`src/rtl/rv_wb_pkg.sv`:
```
// Shared writeback types: request payload and write-port source select.
package rv_wb_pkg;

    localparam int unsigned XLEN   = 32;
    localparam int unsigned REG_AW = 5;

    typedef struct packed {
        logic [REG_AW-1:0] rd;
        logic [XLEN-1:0]   data;
    } wb_req_t;

    typedef enum logic [1:0] {
        SRC_NONE = 2'd0,
        SRC_PIPE = 2'd1,
        SRC_BUF  = 2'd2,
        SRC_BYP  = 2'd3
    } wb_src_e;

endpackage

```
`src/rtl/wb_result_fifo.sv`:
```
// Small circular FIFO holding MDU results that could not be written on arrival.
module wb_result_fifo
    import rv_wb_pkg::*;
#(
    parameter int unsigned DEPTH = 2
) (
    input  logic                           clk,
    input  logic                           rst_n,
    input  logic                           push_i,
    input  wb_req_t                        push_data_i,
    input  logic                           pop_i,
    output wb_req_t                        head_o,
    output logic [$clog2(DEPTH+1)-1:0]     count_o
);

    localparam int unsigned PTR_W = (DEPTH > 1) ? $clog2(DEPTH) : 1;
    localparam int unsigned CNT_W = $clog2(DEPTH + 1);

    wb_req_t            mem_q [DEPTH];
    logic [PTR_W-1:0]   rd_ptr_q, rd_ptr_d;
    logic [PTR_W-1:0]   wr_ptr_q, wr_ptr_d;
    logic [CNT_W-1:0]   count_q, count_d;

    function automatic logic [PTR_W-1:0] ptr_inc(input logic [PTR_W-1:0] p);
        return (p == PTR_W'(DEPTH - 1)) ? '0 : p + PTR_W'(1);
    endfunction

    always_comb begin
        rd_ptr_d = rd_ptr_q;
        wr_ptr_d = wr_ptr_q;
        count_d  = count_q;
        if (push_i) wr_ptr_d = ptr_inc(wr_ptr_q);
        if (pop_i)  rd_ptr_d = ptr_inc(rd_ptr_q);
        unique case ({push_i, pop_i})
            2'b10:   count_d = count_q + CNT_W'(1);
            2'b01:   count_d = count_q - CNT_W'(1);
            default: count_d = count_q;
        endcase
    end

    always_ff @(posedge clk) begin
        if (!rst_n) begin
            rd_ptr_q <= '0;
            wr_ptr_q <= '0;
            count_q  <= '0;
        end else begin
            rd_ptr_q <= rd_ptr_d;
            wr_ptr_q <= wr_ptr_d;
            count_q  <= count_d;
        end
    end

    // Payload storage needs no reset; count gates every read.
    always_ff @(posedge clk) begin
        if (push_i) mem_q[wr_ptr_q] <= push_data_i;
    end

    assign head_o  = mem_q[rd_ptr_q];
    assign count_o = count_q;

endmodule

```
`src/rtl/wb_port_arbiter.sv`:
```
// Arbitrates the single register-file write port between writeback and the MDU,
// with a starvation guard on buffered results and a pending-destination scoreboard.
module wb_port_arbiter
    import rv_wb_pkg::*;
#(
    parameter int unsigned BUF_DEPTH = 2,
    parameter int unsigned AGE_MAX   = 4
) (
    input  logic                clk,
    input  logic                rst_n,
    input  logic                pipe_we,
    input  logic [REG_AW-1:0]   pipe_rd,
    input  logic [XLEN-1:0]     pipe_data,
    output logic                stall_wb,
    input  logic                mdu_valid,
    input  logic [REG_AW-1:0]   mdu_rd,
    input  logic [XLEN-1:0]     mdu_data,
    output logic                mdu_ready,
    input  logic                iss_valid,
    input  logic [REG_AW-1:0]   iss_rd,
    input  logic [REG_AW-1:0]   rs1_addr,
    input  logic [REG_AW-1:0]   rs2_addr,
    output logic                rs1_pending,
    output logic                rs2_pending,
    output logic                rf_we,
    output logic [REG_AW-1:0]   rf_waddr,
    output logic [XLEN-1:0]     rf_wdata
);

    localparam int unsigned CNT_W = $clog2(BUF_DEPTH + 1);
    localparam int unsigned AGE_W = 4;
    localparam int unsigned NREG  = 1 << REG_AW;

    logic [CNT_W-1:0]   count;
    wb_req_t            head;
    wb_req_t            mdu_req;
    wb_src_e            src;
    logic               pipe_req, mdu_keep, buf_nonempty, force_drain;
    logic               push, pop;

    logic [AGE_W-1:0]   age_q, age_d;
    logic [NREG-1:0]    pend_q, pend_d;
    logic               rf_we_q, rf_we_d;
    logic [REG_AW-1:0]  rf_waddr_q, rf_waddr_d;
    logic [XLEN-1:0]    rf_wdata_q, rf_wdata_d;

    assign pipe_req     = pipe_we && (pipe_rd != '0);
    assign buf_nonempty = (count != '0);
    assign mdu_ready    = (count < CNT_W'(BUF_DEPTH));
    // Results to x0 complete the handshake but are dropped here.
    assign mdu_keep     = mdu_valid && mdu_ready && (mdu_rd != '0);
    assign force_drain  = buf_nonempty &&
                          ((count == CNT_W'(BUF_DEPTH)) || (age_q == AGE_W'(AGE_MAX)));
    assign mdu_req      = '{rd: mdu_rd, data: mdu_data};

    // Fixed-priority source select for this cycle's write.
    always_comb begin
        src      = SRC_NONE;
        stall_wb = 1'b0;
        if (force_drain) begin
            src      = SRC_BUF;
            stall_wb = pipe_req;
        end else if (pipe_req) begin
            src = SRC_PIPE;
        end else if (buf_nonempty) begin
            src = SRC_BUF;
        end else if (mdu_keep) begin
            src = SRC_BYP;
        end
    end

    assign push = mdu_keep && (src != SRC_BYP);
    assign pop  = (src == SRC_BUF);

    wb_result_fifo #(
        .DEPTH       (BUF_DEPTH)
    ) u_fifo (
        .clk         (clk),
        .rst_n       (rst_n),
        .push_i      (push),
        .push_data_i (mdu_req),
        .pop_i       (pop),
        .head_o      (head),
        .count_o     (count)
    );

    always_comb begin
        rf_we_d    = (src != SRC_NONE);
        rf_waddr_d = rf_waddr_q;
        rf_wdata_d = rf_wdata_q;
        age_d      = age_q;
        pend_d     = pend_q;

        unique case (src)
            SRC_PIPE: begin
                rf_waddr_d = pipe_rd;
                rf_wdata_d = pipe_data;
            end
            SRC_BUF: begin
                rf_waddr_d = head.rd;
                rf_wdata_d = head.data;
            end
            SRC_BYP: begin
                rf_waddr_d = mdu_rd;
                rf_wdata_d = mdu_data;
            end
            default: ;
        endcase

        // Age counts only cycles where the head loses to the pipe.
        if (!buf_nonempty || pop) begin
            age_d = '0;
        end else if ((src == SRC_PIPE) && (age_q != AGE_W'(AGE_MAX))) begin
            age_d = age_q + AGE_W'(1);
        end

        // Clear before set so a same-cycle reissue keeps the bit.
        if (src == SRC_BUF) pend_d[head.rd] = 1'b0;
        if (src == SRC_BYP) pend_d[mdu_rd]  = 1'b0;
        if (iss_valid && (iss_rd != '0)) pend_d[iss_rd] = 1'b1;
        pend_d[0] = 1'b0;
    end

    always_ff @(posedge clk) begin
        if (!rst_n) begin
            rf_we_q    <= 1'b0;
            rf_waddr_q <= '0;
            rf_wdata_q <= '0;
            age_q      <= '0;
            pend_q     <= '0;
        end else begin
            rf_we_q    <= rf_we_d;
            rf_waddr_q <= rf_waddr_d;
            rf_wdata_q <= rf_wdata_d;
            age_q      <= age_d;
            pend_q     <= pend_d;
        end
    end

    assign rf_we       = rf_we_q;
    assign rf_waddr    = rf_waddr_q;
    assign rf_wdata    = rf_wdata_q;
    assign rs1_pending = pend_q[rs1_addr];
    assign rs2_pending = pend_q[rs2_addr];

endmodule

```
`config.mk`:
```
export PLATFORM = ihp-sg13g2
export DESIGN_NAME = wb_port_arbiter
export DESIGN_NICKNAME = d
export VERILOG_FILES = /design/src/rtl/rv_wb_pkg.sv /design/src/rtl/wb_result_fifo.sv /design/src/rtl/wb_port_arbiter.sv
export SDC_FILE = /design/constraint.sdc
export NUM_CORES = 1
export LEC_CHECK = 0
export ABC_AREA = 1
export BUFFER_PORTS_ARGS = -buffer_cell sg13g2_buf_2
export CAP_MARGIN = 10
export CELL_PAD_IN_SITES_DETAIL_PLACEMENT = 1
export CELL_PAD_IN_SITES_GLOBAL_PLACEMENT = 2
export CORE_MARGIN = 20
export CORE_UTILIZATION = 34
export CTS_BUF_LIST = sg13g2_buf_4 sg13g2_buf_8 sg13g2_buf_16
export CTS_CLUSTER_SIZE = 7
export DETAILED_ROUTE_END_ITERATION = 12
export GPL_ROUTABILITY_DRIVEN = 0
export GPL_TIMING_DRIVEN = 0
export PLACE_DENSITY_LB_ADDON = 0.1
export SLEW_MARGIN = 20
export SYNTH_ARGS = -nofsm -noshare
export SYNTH_HDL_FRONTEND = slang
export SYNTH_SLANG_ARGS = --single-unit
export TNS_END_PERCENT = 1
```
`constraint.sdc`:
```
create_clock -name clk -period 1.7 [get_ports clk]
set_input_delay 0.51 -clock clk [delete_from_list [all_inputs] [get_ports clk]]
set_output_delay 0.51 -clock clk [all_outputs]
set_load 0.005 [all_outputs]
```
==> flow_summary.ini, run 1 <==
[outcome]
status = finished with violations
violations = max-fanout violations, negative setup slack

[final_layout]
area_growth_pct = 31.9
layout-drive-gt1-share = 0.218
final_util = 0.460
final_cell_area_um2 = 20300
diodes = 0
final_nets = 1539

[clock_network]
clockRootBuffer = buf_8
numCtsBuffers = 49
cts_hold_buffers = 0
path_clk_slew_ns = 0.02
cts_tree = done
h-tree-depth = 5
clk_latency_ns = 0.38
cts_buffer_depth = 3
clock_sinks = 152

[hold_path]
hold_path_class = reg2reg

[yosys]
seq_area_frac_synth = 0.483
netlist_instances = 1045
yosysTopAreaCellShare = 0.483
ys_seq_elements = 152
synth-warning-count = 1
ys.flop_type = dfrbpq_1
synth.distinct_cells = 31
synth_area_leaders = dfrbpq_1, a21oi_1, o21ai_1
synth.avg_cell_area_um2 = 14.8
yosysMostFrequentCell = dfrbpq_1
netlist_top_cells_count = dfrbpq_1, a21oi_1, o21ai_1, nor2_1, nand2_1
synth_top_area_cell = dfrbpq_1
syn-cell-area_um2 = 15400

[setup_path]
reg2regPathDepth = 11
cp_max_fo = 8
slowest_delay_ns = 0.12
r2r_start = u_fifo.count_o[0]
endpoint = rs2_pending
cp-startpoint = rs2_addr[2]
reg2reg_slack_ns = 0.11
worstPathRequired_ns = 1.19
cp_slowest_cell = nand3_1
r2r_end = rf_waddr[4]
crit_family = buffers and inverters
crit_cells = 11
crit_chain = buf_16 -> buf_16 -> inv_8 -> buf_16 -> buf_16 -> o21ai_1 -> nand3_1 -> and2_1 -> a22oi_1 -> o21ai_1 -> buf_2
critical_path.most_common_cell = buf_16
start_kind = input port
crit_buf_inv = 6
setup.worst_path.end_class = primary output
critPathArrivalTime_ns = 1.35
path_class = in2out

[placement]
numPortBuffers = 125
dp_hpwl_mm = 38.8
place_area_um2 = 18100

[drt]
wl_per_cell_um = 33.4
drt_iter0_markers = 377
wirelength_mm = 48.5
drc_errors = 0
antenna_left = 0
drt_first_pass_iters = 4
vias = 8404
vias_per_cell = 5.79

[sta]
fmax_ghz = 0.537
maxSlewViolCount = 0
rsz0062_at_grt = yes
finalClockSkew_ns = 0.00713
drv_fanout = 1
fin_crit_sh = 1.10
finalHoldViolations = 0
fin_crit_ns = 1.86
layout_setup_ws_ns = -0.163
relSlewSlack = 0.790
setup_violations = 2
worst_pin_slew_ns = 0.526

[power]
total_power_w = 0.0151
vdd_ir_drop_max_mv = 26.8
power.density_nw_per_um2 = 742
power.leakage_nw = 1480

[die]
die_x_um = 253
start_util = 0.349
nWellTaps = 0
placementRows = 55
die_h_um = 253
ios = 136
die-area_um2 = 64000
coreArea_um2 = 44200

[grt]
grt.total_usage = 0.100
grt-ovfl-total = 0
grt_first_pass_wirelength_mm = 70.9
grt_max_degree = 17
first_global_vias = 9121
antenna_found_initial = 0

[run]
drv_cap = 0
-- per-stage QoR --
step                std cells  hold WS [ns]  setup TNS (ns)  setup WS, ns
CTS                      1451         0.280          -0.317        -0.159
floorplan                1196         0.249        -0.00873      -0.00873
global placement         1321         0.266          -14.60        -0.315
detailed placement       1385         0.271          -64.82        -0.770
finish                   1451         0.275          -0.319        -0.163
global route             1451         0.296          -0.462        -0.234
-- cell usage in the layout, fill, tap and decap left out, types with 15 or more instances in the layout --
master and n:
mux2_1 32, nor2_2 15, buf_1 53, inv_1 102, buf_16 25, nand2_1 102, nor2b_1 15, nor2_1 112
o21ai_1 131, a21oi_1 145, buf_4 18, nand4_1 19, tiehi 152, a22oi_1 40, nand3_1 46, buf_8 47
buf_2 175, nor3_1 23, dfrbpq_1 152
-- area by class of cell --
class | instances | area, µm²
flip-flops and latches | 152 | 7450
plain buffers | 71 | 969
tie cells | 152 | 1100
clock inverters | 8 | 43.5
multi-input cells | 716 | 6640
repair buffers | 198 | 2000
inverters | 105 | 624
clock buffers | 49 | 1500
fillers | 3154 | 23900
-- cells by family after synthesis --
logic type / after synthesis / share of synthesized area
compound gates: 326 / 0.198
buf+inv: 176 / 0.0884
flops: 152 / 0.483
other cells: 1 / 0.000471
mux: 32 / 0.0377
simple gates: 358 / 0.193
-- state kept, by name, summed over array words and instances, names as in the netlist, named ones only --
register	cells
rf_waddr	5
u_fifo.mem_q	74
rf_wdata	32
u_fifo.count_o	2
age_q	4
pend_q	31
u_fifo.rd_ptr_q	1
u_fifo.wr_ptr_q	1
rf_we	1
-- worst min-delay path by stage --
stage              from  endpoint  slack (ns)  depth (start not counted)
2_1_floorplan  age_q[0]  age_q[0]        0.25                          1
3_3_place_gp   age_q[0]  age_q[0]        0.27                          1
3_5_place_dp   age_q[0]  age_q[0]        0.27                          1
4_1_cts        age_q[0]  age_q[0]        0.28                          1
5_1_grt        age_q[0]  age_q[0]        0.30                          1
6_report       age_q[0]  age_q[0]        0.28                          1
-- layer usage --
layer | wire length, µm | global-route usage | vias to the layer above | share of wire
Metal1 | - | - | 4314 | -
Metal2 | 23000 | 0.223 | 3966 | 0.47
Metal3 | 24300 | 0.180 | 122 | 0.50
Metal4 | 1190 | 0.00128 | 2 | 0.024
Metal5 | 4 | 0 | - | 0.000082
-- where the power goes --
group | switching [W] | total (W) | internal, W
Clock | 0.00132 | 0.00413 | 0.00280
Sequential | 0.000406 | 0.00690 | 0.00649
Combinational | 0.00243 | 0.00406 | 0.00163
Total | 0.00415 | 0.0151 | 0.0109
-- timing repair --
item / 4_1_cts / 5_1_grt
pin swaps: 16 / 6
setup endpoints to repair: 95 / 56
setup buffers: 9 / 0
gates resized for setup: 81 / 25
(Power assumes the default switching activity.)
==> inputs of run 2 (changes only) <==
Settings changed: ABC_AREA 1 to 0, CAP_MARGIN 10 to 30, CORE_UTILIZATION 34 to 35, TNS_END_PERCENT 1 to unset.
==> run 2 against run 1 <==
  * The flow still finishes with violations (max-fanout violations, negative setup slack)
  * Synthesized cell count is 11% lower
  * Cell count is 7.5% lower
  * Utilization grew 0.98 points
  * Non-clock buffer count up 27
  * Critical path type unchanged
  * Critical endpoint unchanged
==> flow_summary.ini, run 2 <==
[final_layout]
final_util = 0.470
diodes = 0
layout-drive-gt1-share = 0.208
final_nets = 1430
final_common_cell = buf_2
largest_register_ffs = 74
regArea_um2 = 7450
largest-register = u_fifo.mem_q
num-fill-cells = 3010
final_cell_area_um2 = 20900
layout_common_cells = buf_2, dfrbpq_1, tiehi, o21ai_1, a21oi_1
area_growth_pct = 30.1
multi_input_area_um2 = 7470

[yosys]
ys_seq_elements = 152
netlist_instances = 933
yosysTopAreaCellShare = 0.463
seq_area_frac_synth = 0.463
synth_area_leaders = dfrbpq_1, mux2_1, o21ai_1
synth.distinct_cells = 34
syn-cell-area_um2 = 16100
synth_top_area_cell = dfrbpq_1
ys.flop_type = dfrbpq_1
yosysMostFrequentCell = dfrbpq_1
netlist_top_cells_count = dfrbpq_1, o21ai_1, a21oi_1, mux2_1, nand2_1
synth-warning-count = 1
synth.avg_cell_area_um2 = 17.2

[die]
coreArea_um2 = 44500
ios = 136
nWellTaps = 0
die_x_um = 254
placementRows = 55
die-area_um2 = 64700
die_h_um = 254
start_util = 0.361

[grt]
grt-ovfl-total = 0
antenna_found_initial = 0
grt.total_usage = 0.0961
grt_max_degree = 17
grt_first_pass_wirelength_mm = 69.5
first_global_vias = 8853

[sta]
layout_setup_ws_ns = -0.0833
worst_pin_slew_ns = 0.702
fin_crit_ns = 1.78
finalClockSkew_ns = 0.00456
relSlewSlack = 0.720
rsz0062_at_grt = yes
tns_ns = -0.209
fin_crit_sh = 1.05
maxSlewViolCount = 0
finalHoldViolations = 0
drv_fanout = 1
setup_violations = 3
fmax_ghz = 0.561

[setup_path]
start_kind = input port
setup.worst_path.end_class = primary output
reg2regPathDepth = 11
critical_path.most_common_cell = mux4_1
crit_family = multiplexers
cp-startpoint = rs2_addr[1]
crit_buf_inv = 3
path_class = in2out
r2r_end = rf_wdata[12]
critPathArrivalTime_ns = 1.27
crit_chain = buf_16 -> buf_1 -> mux4_1 -> mux4_1 -> mux2_1 -> buf_2
cp_max_fo = 2
slowest_delay_ns = 0.24
r2r_start = u_fifo.count_o[0]
worstPathRequired_ns = 1.19
reg2reg_slack_ns = 0.10
cp_slowest_cell = mux4_1

[clock_network]
cts_hold_buffers = 0
numCtsBuffers = 49
h-tree-depth = 5
path_clk_slew_ns = 0.03
clockRootBuffer = buf_8
clock_sinks = 152
cts_tree = done
clk_latency_ns = 0.37
cts_buffer_depth = 3

[drt]
vias = 8085
dr_wl_metal4_mm = 1.04
vias_per_cell = 6.02
wl_metal3_mm = 21.9
antenna_left = 0
wl_per_cell_um = 35.3
drt_first_pass_iters = 5
drt_iter0_markers = 332
wl_metal2_mm = 24.4
drc_errors = 0
wirelength_mm = 47.3

[power]
power.density_nw_per_um2 = 556
total_power_w = 0.0116
power.leakage_nw = 1500
vdd_ir_drop_max_mv = 8.84

[placement]
dp_hpwl_mm = 37.5
numPortBuffers = 122
place_area_um2 = 18800
pre_cts_slack_ns = -1.06

[outcome]
violations = max-fanout violations, negative setup slack
status = finished with violations

[run]
drv_cap = 0

[hold_path]
min-delay-start = pipe_data[18]
hold_path_class = in2reg
hold_end = rf_wdata[18]
holdPathStages = 3
[run 2: cell count changes in the layout (fill, tap and decap cells not counted), sizes merged, moves of 27 or more]
cell / change
buf: +27
nor2: -92
a21oi: -53
inv: -90
nand2: -45
nand2b: +42
mux2: +59
[run 2: worst max path at each step]
stage                         end  slack, ns  cells past startpoint
2_1_floorplan         rs2_pending      -0.04                      4
6_report              rs2_pending      -0.08                      6
4_1_cts               rs2_pending      -0.09                      6
3_5_place_dp   u_fifo.mem_q[0][1]      -1.06                     13
3_3_place_gp             stall_wb      -0.45                      7
5_1_grt               rs2_pending      -0.12                      6
[run 2: area by class of cell]
cell class                      count  area share
Buffer                             95      0.0593
Clock buffer                       49      0.0719
Clock inverter                      8     0.00208
Inverter                           15     0.00390
Multi-Input combinational cell    670       0.357
Sequential cell                   152       0.356
Tie cell                          152      0.0528
Timing Repair Buffer              201      0.0967
[run 2: kinds of logic (layout without fill, tap and decap cells)]
family	after synthesis	after routing	share of synthesized area
simple gates	299	299	0.163
mux	109	109	0.145
xor+xnor	2	2	0.00181
compound gates	260	260	0.152
buf+inv	110	368	0.0742
flops	152	152	0.463
other cells	1	152	0.000451
[run 2: tightest hold or removal path, cell delays in order]
cell and delay (ns):
buf_2 0.06, o21ai_1 0.04, a21oi_1 0.05
[run 2: where the power goes]
part / total, W / internal, W / switching [W]
logic: 0.00161 / 0.000821 / 0.000789
clock network: 0.00413 / 0.00280 / 0.00133
registers: 0.00589 / 0.00565 / 0.000238
total: 0.0116 / 0.00927 / 0.00235
[run 2: layer usage]
layer | track usage | share of wire | up-vias
Metal4 | 0 | 0.022 | 0
Metal5 | 0 | 0 | -
Metal1 | - | - | 4120
Metal2 | 0.231 | 0.52 | 3841
Metal3 | 0.160 | 0.46 | 124
[run 2: per-stage QoR]
| step | cells | hold WS, ns |
|---|---|---|
| CTS | 1341 | 0.289 |
| detailed placement | 1273 | 0.309 |
| finish | 1342 | 0.314 |
| global route | 1342 | 0.286 |
| global placement | 1206 | 0.301 |
| floorplan | 1084 | 0.280 |
[run 2: repair_timing]
| action | 4_1_cts | 5_1_grt |
|---|---|---|
| resized for setup | 59 | 27 |
| setup buffers | 11 | 1 |
| pin swaps | 3 | 0 |
| cloned | 0 | 0 |
| endpoints found under the setup margin | 131 | 78 |
